<file path="src/rtl/calc_entry_fsm.sv">
// Hex calculator key-entry controller: collects two operands and an operator
// from one-cycle key events, then computes and holds the result for display.
module calc_entry_fsm #(
  parameter int WIDTH = 16
) (
  input  logic             clk,
  input  logic             rst,
  input  logic             sel,
  input  logic [4:0]       val,
  output logic [WIDTH-1:0] operand_a,
  output logic [WIDTH-1:0] operand_b,
  output logic [2:0]       op_code,
  output logic [WIDTH-1:0] result,
  output logic [WIDTH-1:0] display_value,
  output logic [1:0]       state,
  output logic             result_valid,
  output logic             overflow
);

  localparam int N  = WIDTH / 4;
  localparam int CW = $clog2(N + 1);
  localparam logic [CW-1:0] CNT_FULL = CW'(N);

  localparam logic [4:0] KEY_ADD  = 5'h10;
  localparam logic [4:0] KEY_MULT = 5'h11;
  localparam logic [4:0] KEY_AND  = 5'h12;
  localparam logic [4:0] KEY_EXE  = 5'h13;
  localparam logic [4:0] KEY_SUB  = 5'h14;
  localparam logic [4:0] KEY_OR   = 5'h15;
  localparam logic [4:0] KEY_CE   = 5'h16;
  localparam logic [4:0] KEY_CLR  = 5'h17;

  localparam logic [2:0] OP_ADD  = 3'd0;
  localparam logic [2:0] OP_SUB  = 3'd1;
  localparam logic [2:0] OP_MULT = 3'd2;
  localparam logic [2:0] OP_AND  = 3'd3;
  localparam logic [2:0] OP_OR   = 3'd4;

  typedef enum logic [1:0] {
    ENTER_A     = 2'd0,
    ENTER_B     = 2'd1,
    SHOW_RESULT = 2'd2
  } state_t;

  state_t          state_q;
  logic [CW-1:0]   a_cnt;
  logic [CW-1:0]   b_cnt;

  logic            is_digit;
  logic            is_op;
  logic [2:0]      key_op;
  logic [WIDTH-1:0] digit_ext;
  logic            do_clear;

  logic [WIDTH:0]     sum;
  logic [2*WIDTH-1:0] prod;
  logic [WIDTH-1:0]   alu_res;
  logic               alu_ovf;

  assign state     = state_q;
  assign is_digit  = ~val[4];
  assign digit_ext = WIDTH'(val[3:0]);

  // Unreachable encoding 3 falls back to the reset values on the next edge.
  assign do_clear = rst || (state_q == state_t'(2'd3)) || (sel && val == KEY_CLR);

  always_comb begin
    is_op  = 1'b1;
    key_op = OP_ADD;
    case (val)
      KEY_ADD:  key_op = OP_ADD;
      KEY_SUB:  key_op = OP_SUB;
      KEY_MULT: key_op = OP_MULT;
      KEY_AND:  key_op = OP_AND;
      KEY_OR:   key_op = OP_OR;
      default:  is_op  = 1'b0;
    endcase
  end

  always_comb begin
    sum     = {1'b0, operand_a} + {1'b0, operand_b};
    prod    = {{WIDTH{1'b0}}, operand_a} * {{WIDTH{1'b0}}, operand_b};
    alu_res = '0;
    alu_ovf = 1'b0;
    case (op_code)
      OP_ADD: begin
        alu_res = sum[WIDTH-1:0];
        alu_ovf = sum[WIDTH];
      end
      OP_SUB: begin
        alu_res = operand_a - operand_b;
        alu_ovf = operand_a < operand_b;
      end
      OP_MULT: begin
        alu_res = prod[WIDTH-1:0];
        alu_ovf = |prod[2*WIDTH-1:WIDTH];
      end
      OP_AND:  alu_res = operand_a & operand_b;
      OP_OR:   alu_res = operand_a | operand_b;
      default: alu_res = '0;
    endcase
  end

  always_comb begin
    display_value = '0;
    case (state_q)
      ENTER_A:     display_value = operand_a;
      ENTER_B:     display_value = (b_cnt != '0) ? operand_b : operand_a;
      SHOW_RESULT: display_value = result;
      default:     display_value = '0;
    endcase
  end

  always_ff @(posedge clk) begin
    if (do_clear) begin
      state_q      <= ENTER_A;
      operand_a    <= '0;
      operand_b    <= '0;
      a_cnt        <= '0;
      b_cnt        <= '0;
      op_code      <= OP_ADD;
      result       <= '0;
      result_valid <= 1'b0;
      overflow     <= 1'b0;
    end else begin
      result_valid <= 1'b0;
      if (sel) begin
        case (state_q)
          ENTER_A: begin
            if (is_digit) begin
              if (a_cnt != CNT_FULL) begin
                operand_a <= (operand_a << 4) | digit_ext;
                a_cnt     <= a_cnt + CW'(1);
              end
            end else if (is_op) begin
              op_code   <= key_op;
              operand_b <= '0;
              b_cnt     <= '0;
              state_q   <= ENTER_B;
            end else if (val == KEY_CE) begin
              operand_a <= '0;
              a_cnt     <= '0;
              overflow  <= 1'b0;
            end
          end
          ENTER_B: begin
            if (is_digit) begin
              if (b_cnt != CNT_FULL) begin
                operand_b <= (operand_b << 4) | digit_ext;
                b_cnt     <= b_cnt + CW'(1);
              end
            end else if (is_op) begin
              if (b_cnt == '0) op_code <= key_op;
            end else if (val == KEY_EXE) begin
              result       <= alu_res;
              overflow     <= alu_ovf;
              result_valid <= 1'b1;
              state_q      <= SHOW_RESULT;
            end else if (val == KEY_CE) begin
              operand_b <= '0;
              b_cnt     <= '0;
              overflow  <= 1'b0;
            end
          end
          SHOW_RESULT: begin
            // Every exit from here drops the sticky overflow of the old result.
            if (is_digit) begin
              operand_a <= digit_ext;
              a_cnt     <= CW'(1);
              operand_b <= '0;
              b_cnt     <= '0;
              overflow  <= 1'b0;
              state_q   <= ENTER_A;
            end else if (is_op) begin
              operand_a <= result;
              a_cnt     <= CNT_FULL;
              op_code   <= key_op;
              operand_b <= '0;
              b_cnt     <= '0;
              overflow  <= 1'b0;
              state_q   <= ENTER_B;
            end else if (val == KEY_CE) begin
              operand_a <= '0;
              a_cnt     <= '0;
              overflow  <= 1'b0;
              state_q   <= ENTER_A;
            end
          end
          default: state_q <= ENTER_A;
        endcase
      end
    end
  end

endmodule

</file>
<file path="config.mk">
export PLATFORM = asap7
export DESIGN_NAME = calc_entry_fsm
export DESIGN_NICKNAME = d
export VERILOG_FILES = /design/src/rtl/calc_entry_fsm.sv
export SDC_FILE = /design/constraint.sdc
export NUM_CORES = 1
export LEC_CHECK = 0
export BUFFER_PORTS_ARGS = -buffer_cell BUFx3_ASAP7_75t_R
export CORE_AREA = 0.5 0.5 16.7 32.9
export CORNER = BC
export DETAILED_ROUTE_END_ITERATION = 16
export DIE_AREA = 0 0 17.2 33.4
export GPL_TIMING_DRIVEN = 0
export SLEW_MARGIN = 40
export SYNTH_ARGS = -nofsm -noshare
export SYNTH_HDL_FRONTEND = slang
export SYNTH_SLANG_ARGS = --single-unit
</file>
<file path="constraint.sdc">
# times in ps, capacitances in fF
create_clock -name clk -period 714 [get_ports clk]
set_input_delay 35.7 -clock clk [delete_from_list [all_inputs] [get_ports clk]]
set_output_delay 35.7 -clock clk [all_outputs]
set_load 2 [all_outputs]
</file>
* Word level (Yosys, flattened, before mapping)
Index checks and enable logic that the tools add are counted.
** Storage, ports and cells
- Flip-flop bits (word level) :: 61
- Output and inout bits :: 71
- Logic and storage cells :: 140
** Operators by class
- Add/subtract/negate cells :: 4
- $mul :: 1
- $lt $le $gt $ge :: 1
- Eq/ne operators :: 34
- Muxes and demuxes :: 63
- Bitwise gates (word level) :: 8
- Reduce and logical (&&, ||, !) cells :: 20
** Operator list (count)
- 16-bit two-way mux :: 15
- 16-bit one-hot mux with 3 select lines :: 2
- 16-bit one-hot mux with 5 select lines :: 1
- 3-bit two-way mux :: 19
- 5-bit equality test (second input constant) :: 8
- 16-bit by 16-bit multiplier with 32-bit output :: 1
- 16-bit by 4-bit OR with 16-bit output :: 2
- 16-bit one-hot mux with 2 select lines :: 1
- 3-bit != test (second input constant) :: 8
- 7-bit AND reduction :: 3
- 16-bit by 16-bit adder with 17-bit output :: 1
- 16-bit AND :: 1
- 16-bit < comparator :: 1
- 2-bit two-way mux :: 8
- 2-bit != test (second input constant) :: 8
- 16-bit OR :: 1
- 16-bit OR reduction :: 1
- 16-bit subtractor :: 1
- 3-bit one-hot mux with 2 select lines :: 2
- 3-bit one-hot mux with 4 select lines :: 1
- 1-bit two-way mux :: 10
- 5-bit OR reduction :: 2
- 3-bit one-hot mux with 3 select lines :: 1
- 3-bit by 1-bit adder with 3-bit output (second input constant) :: 2
- other kinds (20) :: 31

* Depth between registers and ports, before layout
Gate-level depths: netlist of run 1.
- Word-level depth :: 7
- Depth in mapped cells :: 27
- Depth with buffers taken out :: 24

* Worst setup path before layout of run 1
OpenSTA, ideal clock, no wires.
- Path type :: register to register
- Start :: register operand_b[5]
- End :: register overflow
- Setup time :: 8.4 ps
- Arrival :: 699.5 ps
- Slack :: 6.0 ps
- Cell stages (with the launch flop) :: 27
- Path buffers :: 4
- Period minus slack after synthesis :: 708.0 ps
- Path through :: DFFHQNx1 > BUFx3 > BUFx2 > BUFx2 > BUFx2 > NOR2x1 > FAx1 > INVx1 > FAx1 > INVx1 > AND3x1 > FAx1 > XOR2x2 > FAx1 > INVx1 > FAx1 > MAJx2 > MAJx2 > AOI211x1 > OA21x2 > AND3x1 > OR4x1 > OR4x1 > OR4x1 > OR5x1 > OA31x2 > OA31x2
** On the way
- Longest elaborated chain between the ends :: 7
** Ends and longest elaborated chain
- start: declaration :: RTL line 11 : output logic [WIDTH-1:0] operand_b,
- start signal: assignment :: RTL line 149 : operand_b <= (operand_b << 4) | digit_ext;
- 16-bit by 16-bit multiplier with 32-bit output :: RTL line 82 : prod = {{WIDTH{1'b0}}, operand_a} * {{WIDTH{1'b0}}, operand_b};
- 16-bit OR reduction :: RTL line 96 : alu_ovf = |prod[2*WIDTH-1:WIDTH];
- 1-bit one-hot mux with 3 select lines * :: RTL line 85 : case (op_code)
- 1-bit two-way mux * :: RTL line 154 : end else if (val == KEY_EXE) begin
- 1-bit two-way mux * :: RTL line 152 : end else if (is_op) begin
- 1-bit two-way mux * :: RTL line 147 : if (is_digit) begin
- 1-bit one-hot mux with 3 select lines * :: RTL line 128 : case (state_q)
- end signal: assignment :: RTL line 156 : overflow <= alu_ovf;
- end: declaration :: RTL line 17 : output logic overflow
Every way passes the cells marked *; elsewhere a longest branch is shown, timed or not. The select of a mux whose other input is x is not followed.
A chain may end at the register's enable or synchronous reset.

* Worst setup path after layout of run 1
- Start :: register operand_b[9]
- End :: register overflow
The elaborated chain is that of the path after synthesis.

==> impl_metrics.yaml, run 1 <==
layout:
  synthToLayoutAreaGrowth_pct: 8.99
  fill_cells: 2785
  drive_above_1_share: 0.362
  fin_area_um2: 224
  diodes: 0
  nets: 2151
  postLayoutCoreUtil: 0.432
  final_cells: 2196
flow_run:
  max_cap_viol_count: 0
worst_setup_path:
  worst-path-max-fanout: 16
  worstPathBufferInverterCount: 7
  timing.critical_path.to_type: "flop"
  r2r-end: "overflow$_SDFFE_PP0P_"
  cpMaxStageDelayCell: "FAx1"
  crit_path_end: "overflow$_SDFFE_PP0P_"
  ff2ff_setup_slack_ps: 19
  worstSetupStartpointType: "flop"
  setup.worst_path.class: "reg -> reg"
  cpMostUsedCell: "FAx1"
  critPathTopFamily: "adder cells"
  critPathMaxStageDelay_ps: 46
  timing.critical_path.arrival_ps: 736
  critical_path_required_time_ps: 755
  worstSetupPathDepth: 25
  reg2regPathDepth: 25
  crit_path_start: "operand_b[9]$_SDFFE_PP0P_"
  r2r_start: "operand_b[9]$_SDFFE_PP0P_"
clock_tree:
  clk_root_buffer_cell: "BUFx8"
  clock_tree.htree_level_count: 3
  cts_tree: "done"
  postCtsHoldBufs: 0
  insertion_delay_of_the_later_clocked_pin_in_the_worst_skew_pair_ps: 47
  cts_inserted_buffers: 9
  cts.clk_slew.worst_paths_ps: 8
  clock_path_buffers: 2
  clock_sinks: 61
timing:
  finalSetupViolCount: 0
  finalCritPeriodShare: 0.973
  post_route_clock_skew_ps: 3.77
  whs_ps: 20.2
  max_slew_margin: 0.671
  maxClockFrequency_ghz: 1.44
  slew_viol_final: 0
  tightestPinTransition_ps: 105
  setup-tns-final_ps: 0
  layout_min_cycle_time_ps: 695
  hold_viol_final: 0
placed_design:
  placed_cell_count: 2185
  routability_congestion_estimate: 0.640
  io_buffer_count: 75
  placement.cell_area_um2: 219
  dp_hpwl_um: 5480
drt:
  route.detailed.drc: 0
  detail_route.vias_per_cell: 7.28
  drtPass1Iterations: 6
  via_count: 16000
  initialDrtViolationCount: 394
  number_of_nets_still_failing_antenna_checks_after_routing: 0
  finalWirelength_um: 6030
  post_drt_wl_per_cell_um: 2.75
floorplanning:
  ios: 79
  placementRows: 119
  area_of_the_die_um2: 574
  die_w_um: 17.2
  core_area_um2: 519
  die-height_um: 33.4
  initial_utilization: 0.397
yosys:
  synthesis.area_um2: 206
  post_synth_top_flop: "DFFHQNx1"
  synth_cell_types: 45
  synthTopCellsByArea: "FAx1 19%, NOR2x1 11%, DFFHQNx1 8.6%"
  yosys.cell_count.top_type: "INVx1"
  synth_largest_type_area_fraction: 0.188
  synth-async-reset-ratio: 0
  synth_warnings: 1
  synthesis.nets: 2070
  postSynthRegisterBits: 61
  netlist.top_cell.by_area: "FAx1"
  yosysSeqAreaShare: 0.0864
  netlist_instances: 1872
  syn-mean-instance-area_um2: 0.110
  synth_common_cells: "405 x INVx1, 270 x NOR2x1, 190 x FAx1"
grt:
  grt_overflow_total: 0
  grt_pass1_wl_um: 8940
  total_global_routing_track_utilization: 0.128
  via_count_of_the_first_global_routing_pass: 15700
  grt_max_degree: 28
run_status:
  status: "complete, no violations"
pwr:
  vdd_drop_max_mv: 1.78
  power_per_cell_area_nw_per_um2: 1630
  reported_leakage_power_nw: 174
min_path:
  min-delay-start: "val[2]"
  min_path_type: "in -> reg"
routing by layer:
layer,vias up,GRT usage,wire length [um]
M7,-,0,0
M6,0,0,0
M5,0,0.0610,422
M4,177,0.0132,328
M3,876,0.337,3760
M2,9277,0.197,1520
M1,5656,-,-
placed cells by master, fill, tap and decap left out, types with 44 or more instances in the layout:
cell type  count
NOR2x1       270
BUFx3        133
XNOR2x2       89
AND3x1        44
INVx1        405
XOR2x2        58
AND2x2        71
OR2x2         63
DFFHQNx1      57
NAND2x1       46
MAJx2         58
FAx1         190
OA21x2        56
per-stage QoR:
stage	setup WS, ps	power (mW)
5_1_grt	-0.268	0.372
4_1_cts	0.167	0.366
3_3_place_gp	-75.2	0.174
3_5_place_dp	-80.0	0.174
6_report	19.1	0.366
2_1_floorplan	6.05	0.165
registers in the layout (all words and copies together), names as in the netlist:
signal        cells
state             2
operand_a        16
b_cnt             3
result           16
overflow          1
operand_b        16
a_cnt             3
op_code           3
result_valid      1
how the worst min path moves through the flow:
stage / to / slack [ps] / depth (start not counted)
final: op_code[1]$_SDFFE_PP0P_ / 20 / 4
after global routing: op_code[1]$_SDFFE_PP0P_ / 19 / 4
after CTS: op_code[1]$_SDFFE_PP0P_ / 16 / 4
after detailed placement: result[6]$_SDFFE_PP0P_ / 46 / 1
after global placement: result[11]$_SDFFE_PP0P_ / 46 / 1
after floorplan: result[11]$_SDFFE_PP0P_ / 43 / 1
timing repair:
item	CTS	global route
gates resized for setup	35	45
pin swaps	18	26
setup buffers	21	7
setup endpoints to repair	2	1
endpoints found under the hold margin	0	0
worst reg2reg max path: stages, from the launching register on:
cell	delay (ps)
DFFHQNx1	35
BUFx3	27
BUFx4f	38
OR2x2	26
FAx1	46
FAx1	43
INVx1	16
FAx1	37
INVx1	16
FAx1	32
INVx1	14
FAx1	31
INVx1	13
FAx1	35
BUFx3	18
XNOR2x2	25
OR4x1	30
AOI211x1	23
OA21x2	28
AOI221x1	20
OAI21x1	24
AOI211x1	16
OR4x1	28
OR4x1	27
OA31x2	21
OA31x2	20
kinds of logic after synthesis:
logic type / share of synthesized area
buffers and inverters: 0.135
AO/OA/AOI/OAI: 0.180
AND/OR/NAND/NOR: 0.251
XOR/XNOR: 0.121
flip-flops: 0.0864
adder cells (fa/ha/maj): 0.225
area by class of cell:
type,count,area [um^2],area share
multi-input combinational,1272,160,0.714
inverter,408,17.9,0.0798
sequential,61,17.8,0.0796
timing repair buffer,103,9.01,0.0402
buffer,98,8.92,0.0398
tap,238,6.94,0.0309
clock buffer,12,3.16,0.0141
clock inverter,4,0.365,0.00163
report_power, final:
part           switching, mW  total, mW  internal [mW]  leakage (nW)
clock network         0.0683      0.194          0.126          3.40
registers            0.00107      0.132          0.131          10.2
logic                 0.0249     0.0392         0.0142           160
(Power assumes the default switching activity.)
==> inputs of run 2 (changes only) <==
--- a/config.mk
+++ b/config.mk
@@ -6,10 +6,10 @@
 export NUM_CORES = 1
 export LEC_CHECK = 0
 export BUFFER_PORTS_ARGS = -buffer_cell BUFx3_ASAP7_75t_R
-export CORE_AREA = 0.5 0.5 16.7 32.9
+export CORE_AREA = 0.5 0.5 32.7 16.9
 export CORNER = BC
 export DETAILED_ROUTE_END_ITERATION = 16
-export DIE_AREA = 0 0 17.2 33.4
+export DIE_AREA = 0 0 33.2 17.4
 export GPL_TIMING_DRIVEN = 0
 export SLEW_MARGIN = 40
 export SYNTH_ARGS = -nofsm -noshare
==> impl_metrics.yaml, run 2 (synthesis results as in run 1) <==
run_status:
  status: "complete, no violations"
timing:
  maxClockFrequency_ghz: 1.44
  layout_min_cycle_time_ps: 693
  post_route_clock_skew_ps: 2.89
  finalSetupViolCount: 0
  slew_viol_final: 0
  tightestPinTransition_ps: 104
  finalCritPeriodShare: 0.970
  hold_viol_final: 0
  max_slew_margin: 0.674
drt:
  initialDrtViolationCount: 402
  detail_route.vias_per_cell: 7.98
  drtPass1Iterations: 6
  via_count: 16800
  post_drt_wl_per_cell_um: 2.92
  number_of_nets_still_failing_antenna_checks_after_routing: 0
  route.detailed.drc: 0
  finalWirelength_um: 6160
worst_setup_path:
  r2r_start: "operand_b[1]$_SDFFE_PP0P_"
  crit_path_end: "overflow$_SDFFE_PP0P_"
  worstSetupStartpointType: "flop"
  r2r-end: "overflow$_SDFFE_PP0P_"
  reg2regPathDepth: 24
  worst-path-max-fanout: 10
  setup.worst_path.class: "reg -> reg"
  timing.critical_path.to_type: "flop"
  crit_path_start: "operand_b[1]$_SDFFE_PP0P_"
  ff2ff_setup_slack_ps: 21
  critical_path_required_time_ps: 754
  timing.critical_path.arrival_ps: 733
clock_tree:
  clock_path_buffers: 2
  postCtsHoldBufs: 0
  clk_root_buffer_cell: "BUFx8"
  clock_sinks: 61
  insertion_delay_of_the_later_clocked_pin_in_the_worst_skew_pair_ps: 43
  cts.clk_slew.worst_paths_ps: 12
  cts_tree: "done"
  clock_tree.htree_level_count: 3
  cts_inserted_buffers: 9
placed_design:
  placement.cell_area_um2: 217
  routability_congestion_estimate: 0.674
  placed_cell_count: 2098
  dp_hpwl_um: 5440
  io_buffer_count: 75
grt:
  grt_max_degree: 20
  grt_pass1_wl_um: 9040
  grt_overflow_total: 0
  total_global_routing_track_utilization: 0.130
  via_count_of_the_first_global_routing_pass: 14900
floorplanning:
  initial_utilization: 0.395
  die-height_um: 17.4
  ios: 79
  core_area_um2: 521
  area_of_the_die_um2: 578
  placementRows: 60
  die_w_um: 33.2
flow_run:
  max_cap_viol_count: 0
layout:
  most-common-layout-cells: "405 x INVx1, 270 x NOR2x1, 190 x FAx1, 116 x BUFx3, 89 x XNOR2x2"
  fin_area_um2: 222
  drive_above_1_share: 0.362
  final_cells: 2108
  fill_cells: 2687
  leading_cell_type_in_the_layout_fill_and_taps_excluded: "INVx1"
  diodes: 0
  biggest_regs: "operand_a x16, operand_b x16, result x16"
  multiInputGateArea_um2: 160
  synthToLayoutAreaGrowth_pct: 7.91
  nets: 2150
  regArea_um2: 17.8
pwr:
  power_per_cell_area_nw_per_um2: 1610
  reported_leakage_power_nw: 174
  vdd_drop_max_mv: 2.39
min_path:
  min_path_type: "in -> reg"
  min-delay-start: "val[2]"
run 2: cell types whose count changed in the layout (fill, tap and decap cells not counted), sizes merged:
cell,previous run,this run
INV,412,409
BUF,213,215
run 2: power by group:
| part | leakage [nW] | switching [mW] | internal (mW) |
|---|---|---|---|
| clock network | 3.14 | 0.0598 | 0.127 |
| registers | 10.2 | 0.00110 | 0.130 |
| logic | 161 | 0.0256 | 0.0146 |
run 2: per-layer routing:
layer / GRT usage / vias to the layer above / routed length [um]
M7: 0 / - / 0
M3: 0.187 / 1624 / 2210
M5: 0.00831 / 6 / 70
M4: 0.0926 / 118 / 1390
M6: 0 / 0 / 8
M2: 0.360 / 9436 / 2480
M1: - / 5647 / -
run 2: repair_timing:
item | 4_1_cts | 5_1_grt
pin swaps | 13 | 23
setup buffers | 17 | 9
gates resized for setup | 30 | 70
endpoints found under the setup margin | 2 | 1
run 2: through the flow:
| step | hold WS (ps) | power (mW) | setup slack, ps | utilization | TNS, ps |
|---|---|---|---|---|---|
| 2_1_floorplan | 43.1 | 0.165 | 6.05 | - | 0 |
| 6_report | 24.9 | 0.358 | 21.3 | 0.427 | 0 |
| 3_5_place_dp | 45.4 | 0.175 | -82.2 | 0.416 | -89.4 |
| 3_3_place_gp | 45.1 | 0.175 | -75.4 | 0.416 | -75.6 |
| 5_1_grt | 24.3 | 0.363 | -0.946 | 0.427 | -0.946 |
| 4_1_cts | 22.5 | 0.356 | 0.506 | 0.424 | 0 |
run 2: layout make-up:
cell class | count | share of cell area
buffer | 99 | 0.0431
clock buffer | 15 | 0.0147
clock inverter | 1 | 0.000460
inverter | 408 | 0.0806
multi-input combinational | 1272 | 0.721
sequential | 61 | 0.0804
tap | 151 | 0.0198
timing repair buffer | 101 | 0.0398
run 2: worst max-delay path: stages, from the launching register on:
cell      delay (ps)
DFFHQNx2          53
BUFx4f            27
BUFx4f            24
NOR2x1            15
FAx1              30
INVx1             15
FAx1              43
INVx1             16
AND3x1            29
FAx1              46
XOR2x2            33
FAx1              40
INVx1             16
FAx1              26
MAJx2             27
MAJx2             21
AOI211x1          24
OA21x2            29
AND3x1            14
OR4x1             24
OR4x1             23
OR4x1             28
OR5x1             37
OA31x2            22
OA31x2            18
run 2: how the worst min path moves through the flow:
| stage | endpoint | cells past startpoint |
|---|---|---|
| floorplan | result[11]$_SDFFE_PP0P_ | 1 |
| global placement | result[10]$_SDFFE_PP0P_ | 1 |
| detailed placement | result[11]$_SDFFE_PP0P_ | 1 |
| CTS | op_code[1]$_SDFFE_PP0P_ | 4 |
| global route | op_code[1]$_SDFFE_PP0P_ | 4 |
| finish | op_code[1]$_SDFFE_PP0P_ | 4 |
